--- src/rtl/tx_queue.sv ---
// tx_queue: circular-buffer transmit queue that hands its head item to a serial tx stage via req/tx_busy.
// Optional statistics outputs (sent_count, retry_count) are enabled by defining TXQ_STATS_EN.
`ifndef PAYLOAD_SIZE
`define PAYLOAD_SIZE 8
`endif
`ifndef ADDR_BITS
`define ADDR_BITS 4
`endif

module tx_queue #(
  parameter int unsigned DEPTH       = 4,
  parameter int unsigned ACK_TIMEOUT = 8
) (
  input  logic                                  clk,
  input  logic                                  reset,
  input  logic                                  push,
  input  logic [`PAYLOAD_SIZE+`ADDR_BITS-1:0]   item_in,
  output logic                                  full,
  output logic                                  empty,
  output logic [$clog2(DEPTH+1)-1:0]            count,
  input  logic                                  tx_busy,
  output logic                                  req,
  output logic [`PAYLOAD_SIZE+`ADDR_BITS-1:0]   parallel_out
`ifdef TXQ_STATS_EN
  ,
  output logic [15:0]                           sent_count,
  output logic [7:0]                            retry_count
`endif
);

  localparam int unsigned IW = `PAYLOAD_SIZE + `ADDR_BITS;
  localparam int unsigned PW = (DEPTH > 1) ? $clog2(DEPTH) : 1;
  localparam int unsigned CW = $clog2(DEPTH + 1);
  localparam logic [7:0]  TIMEOUT_W = 8'(ACK_TIMEOUT);

  typedef enum logic [1:0] {
    ST_IDLE,
    ST_REQ,
    ST_WAIT_ACCEPT,
    ST_WAIT_DONE
  } state_t;

  state_t          state_q, state_d;
  logic [PW-1:0]   wr_ptr_q, wr_ptr_d;
  logic [PW-1:0]   rd_ptr_q, rd_ptr_d;
  logic [CW-1:0]   count_q, count_d;
  logic [7:0]      wait_q, wait_d;
  logic [7:0]      wait_inc;
  logic [IW-1:0]   mem_q [DEPTH];
  logic            push_acc;
  logic            pop;

  function automatic logic [PW-1:0] ptr_inc(input logic [PW-1:0] p);
    return p + PW'(1);
  endfunction

  // full is judged on the registered count, so a same-cycle pop never frees room for a push
  assign full     = (count_q == CW'(DEPTH));
  assign empty    = (count_q == '0);
  assign count    = count_q;
  assign push_acc = push && !full;
  assign pop      = (state_q == ST_WAIT_DONE) && !tx_busy;
  assign wait_inc = wait_q + 8'd1;

  assign req          = (state_q == ST_REQ);
  assign parallel_out = empty ? '0 : mem_q[rd_ptr_q];

  always_comb begin
    state_d = state_q;
    wait_d  = wait_q;
    unique case (state_q)
      ST_IDLE: begin
        if (!empty && !tx_busy) state_d = ST_REQ;
      end
      ST_REQ: begin
        state_d = ST_WAIT_ACCEPT;
        wait_d  = '0;
      end
      ST_WAIT_ACCEPT: begin
        if (tx_busy) begin
          state_d = ST_WAIT_DONE;
          wait_d  = '0;
        end else if (wait_inc == TIMEOUT_W) begin
          state_d = ST_REQ;
          wait_d  = '0;
        end else begin
          wait_d  = wait_inc;
        end
      end
      ST_WAIT_DONE: begin
        if (!tx_busy) state_d = ST_IDLE;
      end
      default: state_d = ST_IDLE;
    endcase
  end

  always_comb begin
    wr_ptr_d = push_acc ? ptr_inc(wr_ptr_q) : wr_ptr_q;
    rd_ptr_d = pop      ? ptr_inc(rd_ptr_q) : rd_ptr_q;
    count_d  = count_q;
    unique case ({push_acc, pop})
      2'b10:   count_d = count_q + CW'(1);
      2'b01:   count_d = count_q - CW'(1);
      default: count_d = count_q;
    endcase
  end

  always_ff @(posedge clk) begin
    if (reset) begin
      state_q  <= ST_IDLE;
      wr_ptr_q <= '0;
      rd_ptr_q <= '0;
      count_q  <= '0;
      wait_q   <= '0;
    end else begin
      state_q  <= state_d;
      wr_ptr_q <= wr_ptr_d;
      rd_ptr_q <= rd_ptr_d;
      count_q  <= count_d;
      wait_q   <= wait_d;
    end
  end

  // Storage carries no reset; validity is tracked entirely by count and the pointers
  always_ff @(posedge clk) begin
    if (push_acc && !reset) mem_q[wr_ptr_q] <= item_in;
  end

`ifdef TXQ_STATS_EN
  logic [15:0] sent_q;
  logic [7:0]  retry_q;
  logic        retry_evt;

  function automatic logic [7:0] sat_inc8(input logic [7:0] v);
    return (v == 8'hFF) ? v : v + 8'd1;
  endfunction

  assign retry_evt = (state_q == ST_WAIT_ACCEPT) && !tx_busy && (wait_inc == TIMEOUT_W);

  always_ff @(posedge clk) begin
    if (reset) begin
      sent_q  <= '0;
      retry_q <= '0;
    end else begin
      if (pop)       sent_q  <= sent_q + 16'd1;
      if (retry_evt) retry_q <= sat_inc8(retry_q);
    end
  end

  assign sent_count  = sent_q;
  assign retry_count = retry_q;
`endif

endmodule

--- config.mk ---
export PLATFORM = ihp-sg13g2
export DESIGN_NAME = tx_queue
export DESIGN_NICKNAME = d
export VERILOG_FILES = /design/src/rtl/tx_queue.sv
export SDC_FILE = /design/constraint.sdc
export NUM_CORES = 1
export LEC_CHECK = 0
export ABC_AREA = 1
export BUFFER_PORTS_ARGS = -buffer_cell sg13g2_buf_2
export CORE_UTILIZATION = 38
export CTS_CLUSTER_DIAMETER = 100
export DETAILED_ROUTE_END_ITERATION = 12
export GPL_ROUTABILITY_DRIVEN = 0
export HOLD_SLACK_MARGIN = 0.12
export SYNTH_ARGS = -nofsm -noshare
export SYNTH_HDL_FRONTEND = slang
export SYNTH_SLANG_ARGS = --single-unit
--- constraint.sdc ---
create_clock -name clk -period 1.71 [get_ports clk]
set_input_delay 0.0855 -clock clk [delete_from_list [all_inputs] [get_ports clk]]
set_output_delay 0.0855 -clock clk [all_outputs]
set_load 0.005 [all_outputs]
--- ihp-sg13g2_excerpts/config.mk ---
# From ihp-sg13g2/config.mk (excerpt)
# The design's config.mk overrides what is set with ?=.
export DONT_USE_CELLS += \
sg13g2_lgcp_1 \
sg13g2_sighold \
sg13g2_slgcp_1 \
sg13g2_dfrbp_2
export IO_PLACER_V ?= Metal2
export IO_PLACER_H ?= Metal3
export MIN_ROUTING_LAYER    ?= Metal2
export MAX_ROUTING_LAYER    ?= Metal5
--- ihp-sg13g2_excerpts/tech.lef ---
# From ihp-sg13g2/lef/sg13g2_tech.lef (excerpt)
LAYER Metal2
  TYPE ROUTING ;
  DIRECTION VERTICAL ;
  PITCH 0.48 ;
  WIDTH 0.20 ;
END Metal2
LAYER Metal3
  TYPE ROUTING ;
  DIRECTION HORIZONTAL ;
  PITCH 0.42 ;
  WIDTH 0.20 ;
END Metal3
LAYER Metal4
  TYPE ROUTING ;
  DIRECTION VERTICAL ;
  PITCH 0.48 ;
  WIDTH 0.20 ;
END Metal4
LAYER Metal5
  TYPE ROUTING ;
  DIRECTION HORIZONTAL ;
  PITCH 0.42 ;
  WIDTH 0.20 ;
END Metal5
# From ihp-sg13g2/lef/sg13g2_stdcell.lef (excerpt)
SITE CoreSite
  CLASS CORE ;
  SIZE 0.48 BY 3.78 ;
END CoreSite
--- ihp-sg13g2_excerpts/setRC.tcl ---
# From ihp-sg13g2/setRC.tcl (excerpt)
# kohm/um and pF/um, for estimates until the routed wires are extracted.
set_layer_rc -layer Metal2 -resistance 2.53519E-03 -capacitance 1.69121E-04
set_layer_rc -layer Metal3 -resistance 1.54329E-03 -capacitance 1.82832E-04
set_layer_rc -layer Metal4 -resistance 6.31424E-04 -capacitance 1.66454E-04
set_layer_rc -layer Metal5 -resistance 6.84051E-04 -capacitance 8.57431E-05
set_wire_rc -signal -resistance 2.07259E-03 -capacitance 1.73072E-04
set_wire_rc -clock -resistance 2.48603E-03 -capacitance 1.44812E-04
--- ihp-sg13g2_excerpts/cells.lib ---
/* Parts of the Liberty data used for synthesis and timing (excerpt, values as in the source). It
   holds, for a selection of cell families, the type with the most instances after synthesis of the
   first run. Some cells of the worst setup path after layout of the first run are included. Some of
   that path's arcs have their delay table, in full. Other cells, attributes and tables are omitted.
   */
/* ihp-sg13g2/lib/sg13g2_stdcell_typ_1p20V_25C.lib */
library (sg13g2_stdcell_typ_1p20V_25C) {
  delay_model : table_lookup;
  capacitive_load_unit (1,pf);
  leakage_power_unit : "1pW";
  time_unit : "1ns";
  voltage_unit : "1V";
  nom_temperature : 25;
  nom_voltage : 1.2;
  operating_conditions (sg13g2_stdcell_typ_1p20V_25C) {
    process : 1;
    temperature : 25;
    voltage : 1.2;
  }
  lu_table_template (TIMING_DELAY_7x7ds1) {
    variable_1 : input_net_transition;
    variable_2 : total_output_net_capacitance;
  }
  cell (sg13g2_a21oi_1) {
    area : 9.072;
    cell_leakage_power : 114.477;
    pin (Y) {
      direction : "output";
      function : "!((A1*A2)+B1)";
      timing () {
        related_pin : "A1";
        timing_sense : negative_unate;
        timing_type : combinational;
        cell_fall (TIMING_DELAY_7x7ds1) {
          index_1 ("0.0186, 0.0966, 0.174, 0.3294, 0.6408, 1.263, 2.5074");
          index_2 ("0.001, 0.0234, 0.039, 0.0648, 0.108, 0.18, 0.3");
          values ( \
            "0.0394872, 0.134277, 0.198303, 0.303911, 0.480465, 0.77393, 1.26324", \
            "0.0686326, 0.176287, 0.240891, 0.346468, 0.522885, 0.816986, 1.30587", \
            "0.0868663, 0.213236, 0.281434, 0.38842, 0.564757, 0.85844, 1.34795", \
            "0.112125, 0.271752, 0.351187, 0.467424, 0.647851, 0.941855, 1.43065", \
            "0.147382, 0.359059, 0.459309, 0.598676, 0.801644, 1.10879, 1.59943", \
            "0.194549, 0.483526, 0.615471, 0.796653, 1.04631, 1.40214, 1.92879", \
            "0.256659, 0.649864, 0.832757, 1.07519, 1.40579, 1.85542, 2.48437" \
          );
        }
      }
    }
    pin (A1) {
      direction : "input";
      capacitance : 0.00301392;
    }
    pin (A2) {
      direction : "input";
      capacitance : 0.00304949;
    }
    pin (B1) {
      direction : "input";
      capacitance : 0.00287829;
    }
  }
  cell (sg13g2_buf_1) {
    area : 7.2576;
    pin (X) {
      direction : "output";
      function : "A";
      timing () {
        related_pin : "A";
        timing_sense : positive_unate;
        timing_type : combinational;
        cell_rise (TIMING_DELAY_7x7ds1) {
          index_1 ("0.0186, 0.0966, 0.174, 0.3294, 0.6408, 1.263, 2.5074");
          index_2 ("0.001, 0.0234, 0.039, 0.0648, 0.108, 0.18, 0.3");
          values ( \
            "0.0497009, 0.115315, 0.158891, 0.230819, 0.350969, 0.551218, 0.884669", \
            "0.0829743, 0.149228, 0.192875, 0.26469, 0.385024, 0.585176, 0.91895", \
            "0.103788, 0.170779, 0.214343, 0.286279, 0.406452, 0.606907, 0.940268", \
            "0.132908, 0.202704, 0.246186, 0.317797, 0.437829, 0.63809, 0.971759", \
            "0.172056, 0.249008, 0.292117, 0.363637, 0.483223, 0.683356, 1.01661", \
            "0.224761, 0.315172, 0.358203, 0.429152, 0.5489, 0.747993, 1.08054", \
            "0.295565, 0.406667, 0.45348, 0.525325, 0.64542, 0.845755, 1.1786" \
          );
        }
      }
    }
    pin (A) {
      direction : "input";
      capacitance : 0.00226339;
    }
  }
  cell (sg13g2_dfrbpq_1) {
    area : 48.9888;
    cell_leakage_power : 510.516;
    pin (Q) {
      direction : "output";
      function : "IQ";
    }
    pin (CLK) {
      direction : "input";
      capacitance : 0.00276968;
    }
    pin (D) {
      direction : "input";
      capacitance : 0.00141962;
    }
    pin (RESET_B) {
      direction : "input";
      capacitance : 0.00508666;
    }
    ff (IQ,IQN) {
      clear : "RESET_B'";
      clocked_on : "CLK";
      next_state : "D";
    }
  }
  cell (sg13g2_inv_1) {
    area : 5.4432;
    cell_leakage_power : 63.0032;
    pin (Y) {
      direction : "output";
      function : "!(A)";
      timing () {
        related_pin : "A";
        timing_sense : negative_unate;
        timing_type : combinational;
        cell_rise (TIMING_DELAY_7x7ds1) {
          index_1 ("0.0186, 0.0966, 0.174, 0.3294, 0.6408, 1.263, 2.5074");
          index_2 ("0.001, 0.0234, 0.039, 0.0648, 0.108, 0.18, 0.3");
          values ( \
            "0.0205647, 0.0848969, 0.128137, 0.199515, 0.318905, 0.518173, 0.849492", \
            "0.0398334, 0.127379, 0.172342, 0.243951, 0.363448, 0.563548, 0.894211", \
            "0.0494593, 0.16103, 0.211237, 0.285953, 0.405855, 0.604919, 0.93662", \
            "0.06145, 0.213087, 0.276414, 0.363301, 0.491278, 0.693125, 1.02497", \
            "0.0755205, 0.288689, 0.374069, 0.487653, 0.64212, 0.86334, 1.20383", \
            "0.0904964, 0.386189, 0.508826, 0.663145, 0.869187, 1.1435, 1.52963", \
            "0.103076, 0.507299, 0.680755, 0.904929, 1.19043, 1.56201, 2.05537" \
          );
        }
      }
    }
    pin (A) {
      direction : "input";
      capacitance : 0.00286745;
    }
  }
  cell (sg13g2_nand2_1) {
    area : 7.2576;
    cell_leakage_power : 81.2456;
    pin (Y) {
      direction : "output";
      function : "!(A*B)";
    }
    pin (A) {
      direction : "input";
      capacitance : 0.00288593;
    }
    pin (B) {
      direction : "input";
      capacitance : 0.00297812;
    }
  }
  cell (sg13g2_o21ai_1) {
    area : 9.072;
    cell_leakage_power : 126.64;
    pin (Y) {
      direction : "output";
      function : "!((A1+A2)*B1)";
    }
    pin (A1) {
      direction : "input";
      capacitance : 0.00337155;
    }
    pin (A2) {
      direction : "input";
      capacitance : 0.0033406;
    }
    pin (B1) {
      direction : "input";
      capacitance : 0.00320963;
    }
  }
}
Cells and area after synthesis of the first run, for the excerpt's cell types
cells by type
  cell type                      count  area (µm²)
  nand2_1                        69     500.8
  o21ai_1                        68     616.9
  dfrbpq_1                       67     3282.2
  inv_1                          44     239.5
  a21oi_1                        38     344.7
  buf_1                          8      58.1
  types not in the excerpt (17)  103    996.0
  total                          397    6038.2

Slew, load and delay along the final worst setup path of the first run
Extracted parasitics: loads include the wires, and delays are computed at the effective capacitance, not at the whole load.

launch
  path kind = register -> output
  launch clock arrival = 0.3292 ns

arc by arc
  cell type  arc       edges         input wire delay (ns)  input transition (ns)  load capacitance (pF)  cell delay (ns)
  dfrbpq_1   CLK to Q  rise to fall  0.0000                 0.0312                 0.0305                 0.2304
  inv_1      A to Y    fall to rise  0.0008                 0.0990                 0.0248                 0.1324
  buf_1      A to X    rise to rise  0.0004                 0.1134                 0.0368                 0.1909
  buf_1      A to X    rise to rise  0.0002                 0.1553                 0.0338                 0.1944
  a21oi_1    A1 to Y   rise to fall  0.0004                 0.1438                 0.0053                 0.1025
  o21ai_1    B1 to Y   fall to rise  0.0000                 0.0699                 0.0044                 0.0557
  a21oi_1    A1 to Y   rise to fall  0.0000                 0.0849                 0.0041                 0.0790
  buf_2      A to X    fall to fall  0.0000                 0.0544                 0.0073                 0.0862

at the end point
  arrival time = 1.4027 ns
  required time = 1.6245 ns
  path slack = 0.2218 ns

==> summary.txt, run 1 <==
STA
  • F_max: about 670 MHz
  • Slew HR: between 80% and 90%
  • Fin Setup TNS: 0 ns
  • Final hold slack: about 0.29 ns
  • Max-fanout violation count: 1
  • Slew Limit Fails: 0
  • Hold Vio Cnt, Final: 0
  • RSZ-0062 raised after global routing: false
  • Tmin final: between 1 and 1.5 ns
  • Count of final setup violators: 0
  • Skew final: ~0.0045 ns
  • Period utilization: 87.0%
  • Worst Max-Slew Pin Slew: between 0.3 and 0.4 ns

Setup path
  • Worst Setup End Kind: output port
  • Setup crit start kind: flip-flop
  • Worst path max stage delay: 0.23 ns
  • R2R Setup Slk: between 0.2 and 0.3 ns
  • CP cell instances: inv_1 > buf_1 > buf_1 > a21oi_1 > o21ai_1 > a21oi_1 > buf_2
  • CP max FO: 8
  • CP max stage cell: dfrbpq_1
  • Worst endpoint data arrival time: between 1 and 1.5 ns
  • WP data required: around 1.6 ns
  • Setup CP Type: flip-flop to output port

Run status
  • Status: finished, violations left
  • Failing checks: fanout limit

Power and ir drop
  • Pwr/cell area: roughly 610 nW/um^2
  • Final total power: approximately 4.6 mW
  • VDD IR max: 13900 uV
  • LEAKAGE: about 500 nW

Layout
  • ANT cells: 0
  • Layout cell share with drive strength beyond 1: 12.4%
  • Nets: 552
  • Number of fill cells in the layout: 919
  • Syn-to-layout area delta: 24.6%
  • Finished layout cell area: 7520 sq um
  • Most frequent cells in the layout: nand2_1, o21ai_1, dfrbpq_1, tiehi, inv_1
  • Final non-filler cell total: about 550
  • Commonest non-fill, non-tap cell in the layout: nand2_1

Clock tree
  • PostCTS Resize Cnt: 0
  • # clock sinks: 67
  • CTS tree: built
  • Maximum root-to-sink buffer count: 2
  • Worst skew pair latency: 0.33 ns
  • Htree depth: 4
  • Root Buffer Master: buf_4
  • Reg clk slew, reported paths: about 0.030 ns
  • CTS Buf Count: 17

Synthesis
  • Seq/Total Area, Yosys: a little over half
  • Yosys cell types: 23
  • Synth Register Bits: 67
  • Syn avg cell area: ~15 sq um
  • Gate Count Post-Synth: 397
  • Synth warn: 1
  • Synth Cell Area: 6040 sq um

Floorplanning
  • Die Footprint: approximately 26000 sq um
  • Well Taps: 0
  • Starting Density: ~40%
  • Top Ports: 34
  • Die width: around 160 um
  • Core area: 15200 sq um
  • Die height: 161 um
  • Row count: 32

GRT
  • Largest net degree at the start of global routing: 17
  • Metal2 usage: between 10% and 20%
  • Total track usage: under 10%
  • First-pass GRT wire length: 17000 um
  • Remaining global-route overflow: 0
  • Gr busiest metal: Metal2
  • Initial antenna violation count: 0
  • Metal3 usage: 8.53%
  • Metal4 Usage GRT: less than 1%
  • Vias in the first global route: 2896

Routing
  • DR pass1 iterations: 4
  • Starting DRC count in detailed routing: around 150
  • WL/cell: about 19 um
  • Routed Antenna Nets: 0
  • WL final: around 10000 um
  • Vias: 2848
  • Via density: between 5 and 6
  • DRC violation count after routing: 0

Min path
  • HP Class: flip-flop to flip-flop

Job
  • Maxcap violations: 0

Placed design
  • Port-buffer cells: 33
  • Dpl hpwl: 7730 um
  • Placed Area: between 6000 and 7000 sq um
  • Placed Instances: 502
## synth_stat cells
cell | number | share of area [%]
buf_1 | 8 | 0.96
nor3_1 | 9 | 1.4
nand2b_1 | 25 | 3.8
inv_2 | 3 | 0.36
nor2_1 | 10 | 1.2
nor2b_1 | 2 | 0.30
a22oi_1 | 2 | 0.36
buf_2 | 4 | 0.60
dfrbpq_1 | 67 | 54
nor3_2 | 1 | 0.27
nor2_2 | 3 | 0.54
buf_4 | 8 | 1.9
inv_1 | 44 | 4.0
and2_1 | 1 | 0.15
a21oi_1 | 38 | 5.7
nand4_1 | 2 | 0.36
tiehi | 1 | 0.12
nor2b_2 | 5 | 1.1
o21ai_1 | 68 | 10
nand3b_1 | 1 | 0.21
nand2_2 | 1 | 0.18
nand2_1 | 69 | 8.3
nand3_1 | 25 | 3.8
## worst max-delay path, delay by kind of cell, from the launching register on
kind / cells / cell delay, ns
AOI/OAI and AO/OA: 3 / 0.24
buffers and inverters: 4 / 0.60
DFF: 1 / 0.23
## flip-flops by register name (all words and copies together), names as in the netlist, named ones only
| signal | flops |
|---|---|
| mem_q | 48 |
| wait_q | 8 |
| count | 3 |
| rd_ptr_q | 2 |
| state_q | 2 |
| wr_ptr_q | 2 |
## layout make-up
class | instances | area (sq um) | share of cell area [%]
flip-flops and latches | 67 | 3280 | 43.6
clock buffers | 17 | 392 | 5.21
inverters | 47 | 261 | 3.47
clock inverters | 13 | 70.8 | 0.941
repair buffers | 74 | 753 | 10.0
tie cells | 67 | 486 | 6.46
multi-input cells | 262 | 2280 | 30.3
## worst paths after layout
| check | startpoint | end | cells past startpoint |
|---|---|---|---|
| max | flip-flop | parallel_out[9] | 7 |
| min | rd_ptr_q[1]$_SDFFE_PP0P_ | rd_ptr_q[1]$_SDFFE_PP0P_ | 1 |
| max reg2reg | count[0]$_SDFFE_PP0P_ | mem_q[0][9]$_DFFE_PP_ | 9 |
| min reg2reg | rd_ptr_q[1]$_SDFFE_PP0P_ | rd_ptr_q[1]$_SDFFE_PP0P_ | 1 |
## report_power, final
group | total, mW | internal [mW] | switching (mW)
combinational | 0.694 | 0.321 | 0.373
sequential | 2.69 | 2.58 | 0.118
clock | 1.18 | 0.727 | 0.449
## cells by family after synthesis
logic type             share of synthesized area [%]
AND/OR/NAND/NOR                                 21.4
AO/OA/AOI/OAI                                   16.3
flip-flops                                      54.4
buffers and inverters                           7.81
other                                          0.120
## metal layers
layer	part of all wire, %	wire length [um]
Metal3	43	4310
Metal2	56	5670
Metal5	0	0
Metal4	1.5	156
## per-stage QoR
stage	worst slack [ns]	util, %
finish	0.222	49.5
floorplan	0.688	-
global route	0.0705	49.5
CTS	0.216	49.5
global placement	0.349	44.8
detailed placement	0.268	44.8
## what timing repair did
| item | in CTS | in global routing |
|---|---|---|
| setup buffers | 0 | 0 |
| endpoints found under the hold margin | 59 | 0 |
| hold buffers | 15 | 0 |
(Power assumes the default switching activity.)
==> run 2: changes to the inputs <==
--- a/config.mk
+++ b/config.mk
@@ -7,11 +7,14 @@
 export LEC_CHECK = 0
 export ABC_AREA = 1
 export BUFFER_PORTS_ARGS = -buffer_cell sg13g2_buf_2
-export CORE_UTILIZATION = 38
+export CELL_PAD_IN_SITES_DETAIL_PLACEMENT = 2
+export CELL_PAD_IN_SITES_GLOBAL_PLACEMENT = 2
+export CORE_UTILIZATION = 35
 export CTS_CLUSTER_DIAMETER = 100
 export DETAILED_ROUTE_END_ITERATION = 12
 export GPL_ROUTABILITY_DRIVEN = 0
 export HOLD_SLACK_MARGIN = 0.12
+export PLACE_DENSITY_LB_ADDON = 0.1
 export SYNTH_ARGS = -nofsm -noshare
 export SYNTH_HDL_FRONTEND = slang
 export SYNTH_SLANG_ARGS = --single-unit
==> constraint.sdc (replaced) <==
create_clock -name clk -period 1.36 [get_ports clk]
set_input_delay 0.068 -clock clk [delete_from_list [all_inputs] [get_ports clk]]
set_output_delay 0.068 -clock clk [all_outputs]
set_load 0.005 [all_outputs]
==> summary.txt, run 2 (synthesis gave the netlist of run 1 again) <==
Setup path
  • Worst endpoint data arrival time: 1.45 ns
  • Crit path top cell by count: buf_1
  • R2R Setup Slk: ~0.12 ns
  • CP cell instances: nor2_1 > nand2_1 > inv_1 > nor2b_2 > inv_2 > nor2_2 > nand3_1 > buf_1 > buf_1 > o21ai_1
  • WP data required: between 1.5 and 2 ns
  • Cell family with most CP delay: simple AND/OR/NAND/NOR gates
  • Setup CP Type: flip-flop to flip-flop
  • Setup crit start kind: flip-flop
  • Worst path max stage delay: about 0.21 ns
  • CP Buf/Inv Count: 4
  • Worst Setup End Kind: flip-flop
  • CP max FO: 6
  • CP max stage cell: dfrbpq_2

Layout
  • Nets: around 570
  • Syn-to-layout area delta: 27.6%
  • Number of fill cells in the layout: 1148
  • Most frequent cells in the layout: nand2_1, o21ai_1, tiehi, dfrbpq_1, inv_1
  • Commonest non-fill, non-tap cell in the layout: nand2_1
  • Final core occ: a little under half
  • Final non-filler cell total: about 560
  • Layout cell share with drive strength beyond 1: between 15 and 20%
  • Biggest register: mem_q
  • Max reg flops: 48
  • ANT cells: 0

Power and ir drop
  • Switch share: 21.9%
  • Switch Pwr: roughly 1.3 mW
  • Pint: between 4 and 5 mW
  • Clock power frac: 26.1%
  • Flop pwr share: 58.0%
  • Final total power: approximately 6 mW
  • VDD IR max: about 8600 uV
  • Pwr/cell area: between 700 and 800 nW/um^2
  • Logic pwr share: about 16%
  • LEAKAGE: between 500 and 600 nW

Run status
  • Failing checks: fanout limit
  • Status: finished, violations left

Routing
  • Via density: 5.21
  • Routed Antenna Nets: 0
  • DR pass1 iterations: 4
  • WL/cell: roughly 23 um
  • WL final: 13000 um
  • DRC violation count after routing: 0
  • Starting DRC count in detailed routing: 100
  • Vias: between 2000 and 3000

STA
  • Slew Limit Fails: 0
  • Count of final setup violators: 0
  • Period utilization: roughly 90%
  • Fin Setup TNS: 0 ns
  • Tmin final: ~1.2 ns
  • F_max: 804 MHz
  • Slew HR: between 90% and 100%
  • Final hold slack: 0.287 ns
  • Max-fanout violation count: 1
  • Hold Vio Cnt, Final: 0
  • Worst Max-Slew Pin Slew: 0.236 ns
  • Skew final: about 0.0053 ns

GRT
  • Largest net degree at the start of global routing: 17
  • Remaining global-route overflow: 0
  • Total track usage: 6.62%
  • Vias in the first global route: roughly 3300
  • Initial antenna violation count: 0
  • First-pass GRT wire length: about 21000 um

Clock tree
  • Reg clk slew, reported paths: ~0.030 ns
  • # clock sinks: 67
  • CTS Buf Count: 17
  • CTS tree: built
  • Worst skew pair latency: about 0.34 ns
  • Maximum root-to-sink buffer count: 2
  • Root Buffer Master: buf_4
  • Htree depth: 4

Floorplanning
  • Row count: 34
  • Core area: between 15000 and 20000 sq um
  • Die height: approximately 170 um
  • Die Footprint: about 28000 sq um
  • Starting Density: between 30% and 40%
  • Well Taps: 0
  • Die width: 166 um
  • Top Ports: 34

Placed design
  • Dpl hpwl: a little under 10000 um
  • Port-buffer cells: 33
  • Placed Instances: 510

Job
  • Maxcap violations: 0

Min path
  • HP Class: flip-flop to flip-flop
## run 2: changes by cell type in the layout (fill, tap and decap cells not counted), sizes merged
cell	before	now
buf	76	92
## run 2: area by class of cell
| class | count | area [sq um] | area share (%) |
|---|---|---|---|
| inverters | 47 | 261 | 3.39 |
| flip-flops and latches | 67 | 3290 | 42.7 |
| repair buffers | 90 | 914 | 11.9 |
| clock inverters | 13 | 70.8 | 0.919 |
| tie cells | 67 | 486 | 6.31 |
| clock buffers | 17 | 392 | 5.09 |
| multi-input cells | 262 | 2290 | 29.7 |
## run 2: power groups by stage
stage | Clock (mW) | Combinational, mW | Sequential, mW
CTS | 1.57 | 0.933 | 3.41
global route | 1.66 | 1.06 | 3.44
detailed placement | 0 | 0.893 | 3.43
global placement | 0 | 0.849 | 3.42
finish | 1.53 | 0.932 | 3.40
floorplan | 0 | 0.600 | 3.37
## run 2: worst paths after layout
check,startpoint,end,cells after the start
max,count[0]$_SDFFE_PP0P_,mem_q[1][0]$_DFFE_PP_,10
min,rd_ptr_q[1]$_SDFFE_PP0P_,flip-flop,1
max reg2reg,count[0]$_SDFFE_PP0P_,mem_q[1][0]$_DFFE_PP_,10
min reg2reg,rd_ptr_q[1]$_SDFFE_PP0P_,flip-flop,1
## run 2: stage by stage
step                setup slack (ns)  instance area, sq um
floorplan                      0.338                  6520
global placement              0.0912                  6860
detailed placement            0.0288                  6860
CTS                          0.00160                  7580
global route                 -0.0193                  7700
finish                         0.116                  7700
## run 2: what timing repair did
action	4_1_cts	5_1_grt
setup buffers	0	8
endpoints found under the hold margin	59	0
hold buffers	15	0
gates resized for setup	4	21
setup endpoints to repair	13	54
pin swaps	0	3
## run 2: worst register-to-register path, stage delays in order, from the launching register on
cell	delay [ns]
dfrbpq_2	0.21
nor2_1	0.07
nand2_1	0.04
inv_1	0.05
nor2b_2	0.09
inv_2	0.06
nor2_2	0.09
nand3_1	0.19
buf_1	0.12
buf_1	0.09
o21ai_1	0.09
## run 2: routing by layer
layer	up-vias	GRT usage, %	routed length (um)
Metal5	-	0	0
Metal4	0	0	12
Metal3	2	10.2	5600
Metal2	1333	17.0	7370
Metal1	1601	-	-
==> run 3: changes to the inputs <==
--- a/config.mk
+++ b/config.mk
@@ -9,7 +9,7 @@
 export BUFFER_PORTS_ARGS = -buffer_cell sg13g2_buf_2
 export CELL_PAD_IN_SITES_DETAIL_PLACEMENT = 2
 export CELL_PAD_IN_SITES_GLOBAL_PLACEMENT = 2
-export CORE_UTILIZATION = 35
+export CORE_UTILIZATION = 38
 export CTS_CLUSTER_DIAMETER = 100
 export DETAILED_ROUTE_END_ITERATION = 12
 export GPL_ROUTABILITY_DRIVEN = 0
==> constraint.sdc (replaced) <==
create_clock -name clk -period 1.23 [get_ports clk]
set_input_delay 0.0615 -clock clk [delete_from_list [all_inputs] [get_ports clk]]
set_output_delay 0.0615 -clock clk [all_outputs]
set_load 0.005 [all_outputs]
==> summary.txt, run 3 (synthesis gave the netlist of run 1 again) <==
Run status
  • Status: finished, violations left
  • Failing checks: fanout limit

Layout
  • ANT cells: 0
  • Max reg flops: 48
  • Layout cell share with drive strength beyond 1: approximately a fifth
  • Final non-filler cell total: between 500 and 600
  • Biggest register: mem_q
  • Number of fill cells in the layout: just under 1000
  • Commonest non-fill, non-tap cell in the layout: o21ai_1
  • Syn-to-layout area delta: 35.4%
  • Most frequent cells in the layout: o21ai_1, nand2_1, tiehi, dfrbpq_1, inv_1
  • Nets: between 500 and 600

Setup path
  • Setup CP Type: flip-flop to flip-flop
  • CP max FO: 8
  • WP data required: 1.42 ns
  • Setup crit start kind: flip-flop
  • Worst endpoint data arrival time: roughly 1.4 ns
  • Worst Setup End Kind: flip-flop

GRT
  • First-pass GRT wire length: ~22000 um
  • Initial antenna violation count: 0
  • Largest net degree at the start of global routing: 17
  • Remaining global-route overflow: 0
  • Total track usage: approximately 7.4%
  • Vias in the first global route: around 3300

Clock tree
  • Root Buffer Master: buf_4
  • CTS Buf Count: 17
  • Htree depth: 4
  • Worst skew pair latency: 0.33 ns
  • # clock sinks: 67
  • Reg clk slew, reported paths: about 0.03 ns
  • CTS tree: built
  • Maximum root-to-sink buffer count: 2

Routing
  • WL final: 14200 um
  • Metal4 Wirelength: 163 um
  • Via density: between 5 and 6
  • Metal2 Routed Length: 8060 um
  • DRC violation count after routing: 0
  • WL/cell: approximately 25 um
  • Metal3 WL: 5940 um
  • Starting DRC count in detailed routing: 122
  • Routed Antenna Nets: 0
  • Vias: between 3000 and 4000
  • DR pass1 iterations: 4

STA
  • Tmin final: 1.19 ns
  • Count of final setup violators: 0
  • Skew final: about 0.0026 ns
  • Period utilization: 97.1%
  • RSZ-0062 raised after global routing: true
  • Max-fanout violation count: 1
  • Slew HR: between 90 and 100%
  • Slew Limit Fails: 0
  • Worst Max-Slew Pin Slew: between 0.15 and 0.2 ns
  • Hold Vio Cnt, Final: 0
  • Final worst slack: approximately 0.036 ns
  • F_max: roughly 840 MHz

Power and ir drop
  • LEAKAGE: roughly 480 nW
  • Pint: approximately 5.2 mW
  • Switch share: between 20% and 30%
  • Final total power: between 6 and 7 mW
  • Flop pwr share: a little under three fifths
  • Switch Pwr: between 1.5 and 2 mW
  • Clock power frac: about 25%
  • VDD IR max: ~14000 uV
  • Logic pwr share: a little under a fifth
  • Pwr/cell area: between 800 and 900 nW/um^2

Floorplanning
  • Top Ports: 34
  • Die height: 161 um
  • Well Taps: 0
  • Row count: 32
  • Die Footprint: between 20000 and 30000 sq um
  • Core area: 15200 sq um
  • Starting Density: about 40%
  • Die width: ~160 um

Min path
  • HP Class: flip-flop to flip-flop

Placed design
  • Port-buffer cells: 33
  • Place WS: -0.0427 ns
  • Placed Instances: about 510
  • Dpl hpwl: about 9900 um

Job
  • Maxcap violations: 0
run 3: repair_timing:
item / 4_1_cts / 5_1_grt
setup endpoints to repair: 16 / 57
hold buffers: 15 / 0
setup buffers: 5 / 15
cloned: 0 / 0
hold endpoints to repair: 60 / 0
pin swaps: 4 / 16
resized for setup: 23 / 49
run 3: through the flow:
stage	TNS, ns	hold WS (ns)	utilization (%)	area [sq um]
CTS	0	0.292	51.1	7780
global placement	0	0.271	45.6	6930
global route	-0.787	0.300	53.7	8170
detailed placement	-0.0867	0.281	45.6	6930
finish	0	0.291	53.7	8170
floorplan	0	0.120	-	6520
run 3: layout make-up:
type	instances	area, sq um	share of cell area (%)
flip-flops and latches	67	3290	40.3
multi-input cells	262	2370	29.0
repair buffers	103	1290	15.7
tie cells	67	486	5.95
clock buffers	17	392	4.79
inverters	47	272	3.33
clock inverters	13	70.8	0.866
run 3: worst paths after layout:
check | depth (start not counted) | from | slack (ns) | end
max reg2reg | 10 | count[1]$_SDFFE_PP0P_ | 0.04 | mem_q[2][3]$_DFFE_PP_
min | 2 | mem_q[2][10]$_DFFE_PP_ | 0.29 | mem_q[2][10]$_DFFE_PP_
min reg2reg | 2 | mem_q[2][10]$_DFFE_PP_ | 0.29 | mem_q[2][10]$_DFFE_PP_
max | 10 | count[1]$_SDFFE_PP0P_ | 0.04 | mem_q[2][3]$_DFFE_PP_
run 3: layer usage:
metal / global-route usage (%) / share of wire [%] / up-vias
Metal1: - / - / 1635
Metal2: 18.9 / 57 / 1394
Metal3: 11.6 / 42 / 29
Metal4: 0 / 1.2 / 0
Metal5: 0 / 0 / -
run 3: worst max-delay path, cell delays in order (launching register included):
cell and delay [ns]:
dfrbpq_2 0.20, nor2_2 0.06, nand2_2 0.04, inv_2 0.04, nor2b_2 0.10, inv_2 0.07
nor2_1 0.09, nand3_1 0.14, buf_8 0.12, buf_4 0.10, o21ai_1 0.11
run 3: power by group through the flow:
stage | combinational, mW | clock [mW] | sequential (mW)
2_1_floorplan | 0.664 | 0 | 3.72
3_3_place_gp | 0.982 | 0 | 3.77
3_5_place_dp | 1.02 | 0 | 3.78
4_1_cts | 1.14 | 1.71 | 3.76
5_1_grt | 1.45 | 1.83 | 3.81
6_report | 1.29 | 1.68 | 3.77
